### src/rtl/clk_gate_ctrl.sv
// Per-channel automatic clock-gating controller driving clk_icg enables.
// Optional feature: define CLK_GATE_CTRL_STAT_EN for per-channel gated-cycle statistics.
module clk_gate_ctrl #(
  parameter int CH_NUM     = 4,
  parameter int IDLE_WIDTH = 8,
  parameter int WAKE_CYC   = 2
) (
  input  logic                  clk_i,
  input  logic                  rst_n_i,
  input  logic                  en_i,
  input  logic [IDLE_WIDTH-1:0] idle_thr_i,
  input  logic [CH_NUM-1:0]     busy_i,
  input  logic [CH_NUM-1:0]     wake_req_i,
  input  logic [CH_NUM-1:0]     force_on_i,
`ifdef CLK_GATE_CTRL_STAT_EN
  input  logic                  stat_clr_i,
  input  logic [((CH_NUM > 1) ? $clog2(CH_NUM) : 1)-1:0] stat_sel_i,
  output logic [31:0]           stat_cnt_o,
`endif
  output logic [CH_NUM-1:0]     gate_en_o,
  output logic [CH_NUM-1:0]     ready_o,
  output logic [CH_NUM-1:0]     gated_o
);

  localparam int WCNT_W = $clog2(WAKE_CYC + 1);
  localparam logic [WCNT_W-1:0] WAKE_LAST = WCNT_W'(WAKE_CYC - 1);

  // State encoding is {gate_en, ready, gated}, so outputs are the state flops themselves.
  localparam logic [2:0] ST_RUN   = 3'b110;
  localparam logic [2:0] ST_GATED = 3'b001;
  localparam logic [2:0] ST_WAKE  = 3'b100;

  logic              thr_zero;
  logic [CH_NUM-1:0] hold;

  assign thr_zero = (idle_thr_i == '0);
  assign hold     = {CH_NUM{~en_i | thr_zero}} | busy_i | wake_req_i | force_on_i;

`ifdef CLK_GATE_CTRL_STAT_EN
  logic [31:0] stat_arr [CH_NUM];
`endif

  for (genvar c = 0; c < CH_NUM; c++) begin : g_ch
    logic [2:0]            st_q;
    logic [IDLE_WIDTH-1:0] cnt_q;
    logic [WCNT_W-1:0]     wcnt_q;
    logic [IDLE_WIDTH:0]   cnt_inc;

    // One extra bit so cnt+1 cannot wrap before the >= compare.
    assign cnt_inc = {1'b0, cnt_q} + (IDLE_WIDTH + 1)'(1);

    // NOTE: sequential state uses non-blocking assignments so every channel samples pre-edge values.
    always_ff @(posedge clk_i or negedge rst_n_i) begin
      if (!rst_n_i) begin
        st_q   <= ST_RUN;
        cnt_q  <= '0;
        wcnt_q <= '0;
      end else begin
        case (st_q)
          ST_RUN: begin
            if (hold[c]) begin
              cnt_q <= '0;
            end else if (cnt_inc >= {1'b0, idle_thr_i}) begin
              st_q  <= ST_GATED;
              cnt_q <= '0;
            end else begin
              cnt_q <= cnt_inc[IDLE_WIDTH-1:0];
            end
          end
          ST_GATED: begin
            if (hold[c]) begin
              st_q   <= ST_WAKE;
              wcnt_q <= '0;
            end
          end
          ST_WAKE: begin
            // Settling window runs to completion regardless of inputs.
            if (wcnt_q == WAKE_LAST) begin
              st_q  <= ST_RUN;
              cnt_q <= '0;
            end else begin
              wcnt_q <= wcnt_q + WCNT_W'(1);
            end
          end
          default: begin
            st_q  <= ST_RUN;
            cnt_q <= '0;
          end
        endcase
      end
    end

    assign gate_en_o[c] = st_q[2];
    assign ready_o[c]   = st_q[1];
    assign gated_o[c]   = st_q[0];

`ifdef CLK_GATE_CTRL_STAT_EN
    logic [31:0] stat_q;

    always_ff @(posedge clk_i or negedge rst_n_i) begin
      if (!rst_n_i) begin
        stat_q <= '0;
      end else if (stat_clr_i) begin
        stat_q <= '0;
      end else if (st_q == ST_GATED && stat_q != '1) begin
        stat_q <= stat_q + 32'd1;
      end
    end

    assign stat_arr[c] = stat_q;
`endif
  end

`ifdef CLK_GATE_CTRL_STAT_EN
  // NOTE: every variable written in always_comb gets a default first, so no latch is inferred.
  always_comb begin
    stat_cnt_o = '0;
    for (int i = 0; i < CH_NUM; i++) begin
      if (int'(stat_sel_i) == i) stat_cnt_o = stat_arr[i];
    end
  end
`endif

endmodule

### config.mk
export PLATFORM = asap7
export DESIGN_NAME = clk_gate_ctrl
export DESIGN_NICKNAME = d
export VERILOG_FILES = /design/src/rtl/clk_gate_ctrl.sv
export SDC_FILE = /design/constraint.sdc
export NUM_CORES = 1
export LEC_CHECK = 0
export ABC_AREA = 1
export BUFFER_PORTS_ARGS = -buffer_cell BUFx2_ASAP7_75t_R
export CORE_UTILIZATION = 65
export CORNER = TC
export CTS_CLUSTER_DIAMETER = 10
export CTS_CLUSTER_SIZE = 28
export DETAILED_ROUTE_END_ITERATION = 8
export PLACE_DENSITY = 0.86
export SYNTH_ARGS = -nofsm -noshare
export SYNTH_HDL_FRONTEND = slang
export SYNTH_SLANG_ARGS = --single-unit
### constraint.sdc
# times in ps, capacitances in fF
create_clock -name clk_i -period 550 [get_ports clk_i]
set_input_delay 0 -clock clk_i [delete_from_list [all_inputs] [get_ports clk_i]]
set_output_delay 0 -clock clk_i [all_outputs]
set_load 1 [all_outputs]
==> run metrics, run 1 <==
vias in the first global route=4,798; Layout area overhead=12.17%; dpl hpwl=977.5 um; share of the synthesized area in the top cell type=28.02%; status=finished, final reports clean; fin crit share=73.07%; adder-cell share of the synthesized area=0.3731%; CP max stage cell=DFFASRHQNx1; largest net degree at the start of global routing=53; Top FF cell, synth=DFFASRHQNx1; # rows=38; placed cells=724; MaxCap Viol Count=0; worst endpoint required time=589 ps; CTS Sinks=52; Synth area leader=DFFASRHQNx1; drt first pass iters=3; root buf cell=BUFx2; core area=106.4 sq um; post-synthesis xor/xnor area fraction=8.207%; Final Non-Filler Cells=759; mean post-synth cell area=0.1228 sq um; Seq cells post-synth=52; post-layout min period=401.9 ps; Die Y=12.40 um; ANT cells=0; RSZ-0062 raised after global routing=false; Critical Path, Cell by Cell=NOR2x2 > AND2x2 > AOI21x1 > OAI21x1 > INVx2 > NOR2x1 > NAND2x1 > NOR2x1 > NAND2x1 > NAND2x2 > OAI22x1; crit start category=flip-flop; critical path peak fanout=8; initial core utilization=66.13%; Worst EP arrival=441 ps; Tot GR Track Use=10.36%; clk buf depth=2; cells taking the most area after synthesis=DFFASRHQNx1, NAND2x1, OAI21x1, NOR2x1, XOR2x2; largest family of logic cells by synthesized area=simple AND/OR/NAND/NOR gates; Nets=705; Setup crit end kind=flip-flop; area share of and/or/nand/nor cells after synthesis=33.74%; number of I/O port buffers=34; final core utilization=74.18%; Detailed Route Iter0 Violations=87; CTS tree=built; compound-cell area share of the yosys netlist=21.55%; via/cell ratio=6.540; Slew Limit Headroom=45.86%; Worst Tran Pin Value=173.3 ps; routed via count=4,964; post-route setup TNS=0 ps; critical path class=flip-flop to flip-flop; Leak=59.60 nW; Crit path largest cell delay=102 ps; worst vdd ir=2.085 mV; asr flop ratio synth=100.0%; Die W=12.40 um; drt drc=0; Ys Warns=1; TritonCTS buffer count=5; RePlAce Congestion=0.5425; worst skew pair latency=61 ps; setup violators final=0; post-synthesis sequential area ratio=28.02%; Final Max Slew Viols=0; Max Freq=2.488 GHz; final hold vios=0; IO Count=35; Synth cell types=31; first-pass GRT wire length=2.101 mm; Hold Slack=1.856 ps; Syn Inst Count=573; HP Class=input port to flip-flop; clock skew=7.293 ps; Post-Place Worst Slack=161.6 ps; Final WS setup=148.1 ps; Post-Route WL=1.238 mm; Overflow after GRT=0; htree depth=2; die area=153.8 sq um; post-synthesis cell area=70.35 sq um; pwr/cell area=3699 nW/um^2; share of layout cells above drive strength 1=22.55%; routed len/inst=1.631 um; ANT nets after route=0; Reg clk slew, reported paths=50 ps
==> cell families after synthesis <==
kind of cell	Yosys count
flip-flops	52
adder cells (fa/ha/maj)	2
AO/OA/AOI/OAI	131
other	1
XOR/XNOR	36
buffers and inverters	109
AND/OR/NAND/NOR	242
==> final timing paths <==
kind | slack [ps] | start | cells past startpoint | end
hold / removal | 2 | idle_thr_i[7] | 5 | g_ch[2].st_q[0]
max in group asynchronous | 462 | rst_n_i | 4 | g_ch[3].st_q[1]
setup / recovery | 148 | g_ch[0].cnt_q[0] | 11 | g_ch[0].cnt_q[2]
setup reg to reg | 148 | g_ch[0].cnt_q[0] | 11 | g_ch[0].cnt_q[2]
hold reg to reg | 61 | g_ch[0].cnt_q[3] | 1 | g_ch[0].cnt_q[3]
min in group asynchronous | 4 | rst_n_i | 4 | g_ch[1].cnt_q[7]
==> state kept, by name, indices dropped and copies added, names as in the netlist <==
register     cells
g_ch.cnt_q      32
g_ch.st_q       12
g_ch.wcnt_q      8
==> synth_stat cells, types with 2 or more instances <==
library cell / n
AOI21x1: 30
XOR2x2: 30
BUFx4f: 2
AO21x1: 21
DFFASRHQNx1: 52
OR3x1: 13
NAND2x1: 91
OA21x2: 6
NAND2x2: 7
MAJx2: 2
XNOR2x2: 6
INVx2: 5
NOR2x1: 61
NOR2x2: 6
INVx1: 93
OAI22x1: 17
NOR3x1: 6
AND2x2: 20
OR4x1: 5
AND3x1: 16
NAND3x1: 14
BUFx6f: 5
BUFx3: 3
OAI21x1: 55
==> metrics by stage <==
stage / cell area [sq um] / power (W)
after global routing: 78.91 / 0.0003041
after global placement: 76.06 / 0.0002269
after detailed placement: 76.06 / 0.0002292
after CTS: 78.76 / 0.0002931
after floorplan: 72.58 / 0.0002117
final: 78.91 / 0.0002919
==> repair_timing <==
| action | 4_1_cts | 5_1_grt |
|---|---|---|
| setup buffers | 0 | 0 |
| hold endpoints to repair | 71 | 1 |
| hold buffers | 25 | 2 |
| resized for setup | 0 | 0 |
| endpoints found under the setup margin | 0 | 0 |
==> worst max-delay path: cells and delay by family (launching register included) <==
| kind | cells | cell delay, ps |
|---|---|---|
| AND/OR/NAND/NOR | 7 | 197 |
| buffers and inverters | 1 | 15 |
| flip-flops | 1 | 102 |
| AO/OA/AOI/OAI | 3 | 61 |
==> metal layers <==
layer	vias up	global-route usage, %	routed length (um)
M4	23	2.026	103
M6	0	0	0
M3	224	23.76	671
M5	0	2.150	25
M2	2729	22.03	437
M1	1988	-	-
M7	-	0	0
==> power breakdown <==
group | total [W] | internal, W | leakage, nW | switching [W]
Clock | 0.0000629 | 0.0000258 | 1.08 | 0.0000371
Sequential | 0.0000889 | 0.0000819 | 8.00 | 0.00000693
Combinational | 0.000140 | 0.0000499 | 50.5 | 0.0000902
==> layout by cell type, fill, tap and decap left out, types with 2 or more instances in the layout <==
cell type,n
AND2x2,20
AND3x1,16
BUFx2,66
INVx2,5
NOR2x1,61
OA21x2,6
XOR2x2,30
MAJx2,2
DFFASRHQNx1,52
BUFx10,2
NAND3x1,14
XNOR2x2,6
TIEHIx1,52
OAI22x1,17
INVx1,93
NAND2x1,91
AOI21x1,30
AO21x1,21
OR3x1,13
NAND2x2,7
NOR2x2,6
OR4x1,5
OAI21x1,55
NOR3x1,6
==> layout make-up <==
class                           instances  area (sq um)
Multi-Input combinational cell        411         44.94
Fill cell                             569         27.47
Sequential cell                        52         19.71
Timing Repair Buffer                   62         4.534
Inverter                               98         4.359
Tie cell                               52         2.274
Tap cell                               76         2.216
Clock buffer                            7        0.7727
Clock inverter                          1        0.1021
No activity file was read; power rests on OpenSTA's default activity.
==> inputs of run 2 (changes only) <==
- CORE_UTILIZATION: 65 -> 62
- PLACE_DENSITY: 0.86 -> 0.83
- clock period: 550 -> 380 ps (I/O delays scaled with it)
==> run 2 against run 1 <==
- fmax increased by 8.7%
- first-iteration DRC count decreased by 22%
- sequential power increased by 43%
- routed wire length increased by 6.7%
- die area increased by 4.1%
- clock power increased by 27%
- power increased by 43%
- utilization decreased by 1.9 points
- register-to-register slack got worse by 140 ps
- largest power group unchanged
==> run metrics, run 2 (synthesis results as in run 1) <==
final hold vios=0; Overflow after GRT=0; critical path's most frequent cell=XOR2x2; Crit path largest cell delay=82 ps; largest net degree at the start of global routing=37; vias in the first global route=4,910; Largest register FFs=32; worst skew pair latency=61 ps; CTS tree=built; critical path class=flip-flop to flip-flop; total power=0.0004166 W; die area=160.1 sq um; clock skew=6.676 ps; fin crit share=97.29%; Leak=62.60 nW; first-pass GRT wire length=2.218 mm; initial core utilization=63.12%; crit start category=flip-flop; HP Class=input port to flip-flop; TritonCTS buffer count=5; Largest Register=g_ch.cnt_q; biggest registers after layout=g_ch.cnt_q: 32 flops, g_ch.st_q: 12 flops, g_ch.wcnt_q: 8 flops; post-layout min period=369.7 ps; Die Y=12.65 um; most common cell after layout, fill and taps aside=INVx1; worst vdd ir=3.664 mV; number of I/O port buffers=34; drt drc=0; Layout area overhead=14.53%; Worst EP arrival=421 ps; drt first pass iters=3; setup violators final=0; Critical Path, Cell by Cell=NOR2x1 > AND2x2 > NAND3x1 > XOR2x2 > XOR2x2 > NAND2x1 > OAI21x1 > BUFx3 > OAI22x1 > BUFx2; share of layout cells above drive strength 1=24.93%; post-route setup TNS=0 ps; Tot GR Track Use=10.39%; ANT nets after route=0; root buf cell=BUFx2; dpl hpwl=1.005 mm; critical path peak fanout=6; # rows=39; routed via count=5,068; via/cell ratio=6.497; worst endpoint required time=431 ps; core area=111.5 sq um; top layer in use=M5; Post-Route WL=1.321 mm; Die W=12.65 um; CP max stage cell=DFFASRHQNx1; Nets=724; WL M4=128 um; CTS Sinks=52; RePlAce Congestion=0.5506; pwr/cell area=5170 nW/um^2; Reg clk slew, reported paths=49 ps; Max Freq=2.705 GHz; Setup crit end kind=flip-flop; status=finished, final reports clean; WL M3=715 um; MaxCap Viol Count=0; commonest cells after routing, fill and taps aside=INVx1, NAND2x1, BUFx2; Slew Limit Headroom=47.83%; Worst Tran Pin Value=167.0 ps; clk buf depth=2; routed len/inst=1.694 um; WL M2=448 um; ANT cells=0; Final Max Slew Viols=0; IO Count=35; RSZ-0062 raised after global routing=false; htree depth=2; Detailed Route Iter0 Violations=68
## run 2: final cells by class
type,instances,area (sq um)
Multi-Input combinational cell,411,45.05
Fill cell,602,30.88
Sequential cell,52,19.71
Timing Repair Buffer,81,6.197
Inverter,98,4.359
Tap cell,78,2.274
Tie cell,52,2.274
Clock buffer,7,0.6124
Clock inverter,1,0.08748
## run 2: worst paths after layout
check	start	end	slack [ps]	depth (start not counted)
min in group asynchronous	rst_n_i	g_ch[2].cnt_q[3]	12	6
worst min-delay path	idle_thr_i[7]	g_ch[2].st_q[0]	2	5
max in group asynchronous	rst_n_i	g_ch[3].cnt_q[1]	289	6
worst min register to register	g_ch[3].cnt_q[2]	g_ch[3].cnt_q[2]	63	1
worst max-delay path	g_ch[3].cnt_q[3]	g_ch[3].cnt_q[5]	10	10
worst max register to register	g_ch[3].cnt_q[3]	g_ch[3].cnt_q[5]	10	10
## run 2: timing repair
action	in CTS	in global routing
hold endpoints to repair	65	0
hold buffers	31	0
setup endpoints to repair	0	17
setup buffers	0	5
gates resized for setup	0	2
## run 2: worst max-delay path: cells and delay by family, from the launching register on
kind,cells,cell delay (ps)
compound gates,2,40
xor+xnor,2,74
buf+inv,2,60
flops,1,82
simple gates,4,101
## run 2: per-stage QoR
step	hold WS [ps]	std cells	setup slack, ps	utilization (%)	area, sq um
after floorplan	-26.67	624	21.19	-	72.58
after global placement	45.62	736	24.39	69.14	77.06
after detailed placement	47.12	736	12.12	69.14	77.06
after CTS	1.570	775	2.434	71.79	80.02
after global routing	2.779	780	2.037	72.29	80.57
final	2.475	780	10.30	72.29	80.57
## run 2: metal layers
metal / up-vias / track usage, %
M7: - / 0
M6: 0 / 0
M5: 0 / 2.104
M4: 30 / 2.037
M3: 236 / 23.01
M2: 2776 / 23.17
M1: 2026 / -
## run 2: power breakdown
part,internal [W],total [W],switching (W)
clock network,0.0000262,0.0000797,0.0000536
registers,0.000119,0.000127,0.00000884
logic,0.0000760,0.000209,0.000133
total,0.000221,0.000417,0.000196
==> inputs of run 3 (changes only) <==
- CELL_PAD_IN_SITES_DETAIL_PLACEMENT: unset -> 0
- CELL_PAD_IN_SITES_GLOBAL_PLACEMENT: unset -> 1
- CORE_UTILIZATION: 62 -> 49
- PLACE_DENSITY: 0.83 -> unset
- PLACE_DENSITY_LB_ADDON: unset -> 0.1
==> run 3 against run 2 <==
- first-iteration DRC count up 18%
- combinational power hardly changed
- register-to-register slack gained 8 ps
- global-route usage is 1.5 points lower
- clock-buffer cell count unchanged
- largest power group unchanged
- die area increased by 22%
- utilization shrank 16 points
- power increased by 2.6%
- via count decreased by 2.6%
- critical endpoint is now g_ch[0].cnt_q[2]
- critical path depth unchanged
==> run metrics, run 3 (synthesis results as in run 1) <==
Final Max Slew Viols=0; commonest cells after routing, fill and taps aside=INVx1, NAND2x1, NOR2x1; Post-Layout Inst Area=80.03 sq um; Die W=13.98 um; placed inst area=77.43 sq um; Nets=713; R2R depth=10; crit start category=flip-flop; TritonCTS buffer count=5; Layout area overhead=13.76%; pwr/cell area=5342 nW/um^2; post-layout min period=362.1 ps; Hold Slack=2.359 ps; routed len/inst=1.724 um; fin crit share=95.28%; biggest registers after layout=g_ch.cnt_q: 32 flops, g_ch.st_q: 12 flops, g_ch.wcnt_q: 8 flops; ANT cells=0; core area=141.8 sq um; Critical Path, Cell by Cell=NOR2x1 > NAND2x2 > OAI21x1 > AND2x2 > XOR2x2 > NAND2x1 > NOR2x1 > NAND2x1 > NAND2x2 > OAI22x1; MaxCap Viol Count=0; min-delay src=busy_i[0]; WP buf/inv=0; setup violators final=0; root buf cell=BUFx4; IO Count=35; drt drc=0; post-route setup TNS=0 ps; via/cell ratio=6.344; final hold vios=0; critical path class=flip-flop to flip-flop; dpl hpwl=1.031 mm; worst vdd ir=1.936 mV; CP max stage cell=DFFASRHQNx1; most common cell after layout, fill and taps aside=INVx1; Post-CTS Setup Inserts=0; RePlAce Congestion=0.5568; ANT nets after route=0; Detailed Route Iter0 Violations=80; reg2reg end=g_ch[0].cnt_q[2]; final core utilization=56.45%; drt first pass iters=2; Hold Path End=g_ch[0].cnt_q[7]; share of layout cells above drive strength 1=23.48%; Leak=61.06 nW; Reg clk slew, reported paths=27 ps; clk buf depth=2; Crit path largest cell delay=74 ps; vias in the first global route=4,768; Worst EP arrival=404 ps; first-pass GRT wire length=2.217 mm; Die Y=13.98 um; fill count=806; Overflow after GRT=0; Tot GR Track Use=8.865%; delay-heaviest family, CP=simple AND/OR/NAND/NOR gates; worst endpoint required time=422 ps; Max Freq=2.762 GHz; routed via count=4,936; RR Startpoint=g_ch[0].cnt_q[3]; Slew Limit Headroom=60.74%; Worst Tran Pin Value=125.6 ps; CTS Sinks=52; Largest Register=g_ch.cnt_q; largest net degree at the start of global routing=26; Setup crit end kind=flip-flop; HP Class=input port to flip-flop; Post-Route WL=1.341 mm; WHS Path Cells=5; R2R setup slack=18 ps; # rows=44; CTS tree=built; Largest register FFs=32; critical path peak fanout=8; status=finished, final reports clean; htree depth=2; worst skew pair latency=61 ps; die area=195.5 sq um; RSZ-0062 raised after global routing=false; initial core utilization=49.62%; Critical Path Stages=10; clock skew=4.298 ps; number of I/O port buffers=34
## run 3: repair_timing
action / 4_1_cts / 5_1_grt
endpoints found under the hold margin: 43 / 0
resized for setup: 0 / 1
hold buffers: 24 / 0
endpoints found under the setup margin: 0 / 3
## run 3: layer usage
metal | track usage, % | vias up | share of wire [%] | wire length [um]
M1 | - | 2003 | - | -
M2 | 19.94 | 2714 | 40 | 538
M3 | 18.91 | 185 | 51 | 689
M4 | 2.022 | 34 | 6.3 | 85
M5 | 1.834 | 0 | 2.1 | 28
M6 | 0 | 0 | 0 | 0
M7 | 0 | - | 0 | 0
## run 3: worst min-delay path: cells and delay by family
family | cells | cell delay [ps]
buf+inv | 2 | 30
compound gates | 1 | 7
simple gates | 2 | 43
## run 3: worst max-delay path by stage
stage | slack [ps] | endpoint | startpoint
3_3_place_gp | 22 | g_ch[1].cnt_q[3] | g_ch[1].cnt_q[1]
5_1_grt | 4 | g_ch[0].cnt_q[2] | g_ch[0].cnt_q[3]
2_1_floorplan | 21 | g_ch[1].cnt_q[0] | g_ch[1].cnt_q[0]
6_report | 18 | g_ch[0].cnt_q[2] | g_ch[0].cnt_q[3]
4_1_cts | 18 | g_ch[0].cnt_q[1] | g_ch[0].cnt_q[3]
3_5_place_dp | 16 | g_ch[1].cnt_q[5] | g_ch[1].cnt_q[1]
## run 3: power by group
part	total [W]	internal [W]	switching (W)	leakage, nW
Clock	0.0000888	0.0000376	0.0000512	0.972
Sequential	0.000128	0.000119	0.00000857	8.00
Combinational	0.000211	0.0000758	0.000135	52.1
Total	0.000427	0.000233	0.000195	61.1
## run 3: final cells by class
class / count / area, sq um / share of cell area, %
Inverter: 98 / 4.359 / 5.447
Sequential cell: 52 / 19.71 / 24.63
Tie cell: 52 / 2.274 / 2.842
Timing Repair Buffer: 70 / 5.336 / 6.668
Tap cell: 88 / 2.566 / 3.206
Clock buffer: 7 / 0.7873 / 0.9838
Multi-Input combinational cell: 411 / 44.99 / 56.22
## run 3: per-stage QoR
stage	cells	total power (W)	setup WS (ps)
4_1_cts	778	0.0004322	17.70
5_1_grt	778	0.0004479	3.976
2_1_floorplan	624	0.0003063	21.19
3_3_place_gp	747	0.0003369	22.49
3_5_place_dp	747	0.0003397	15.65
6_report	778	0.0004275	17.92
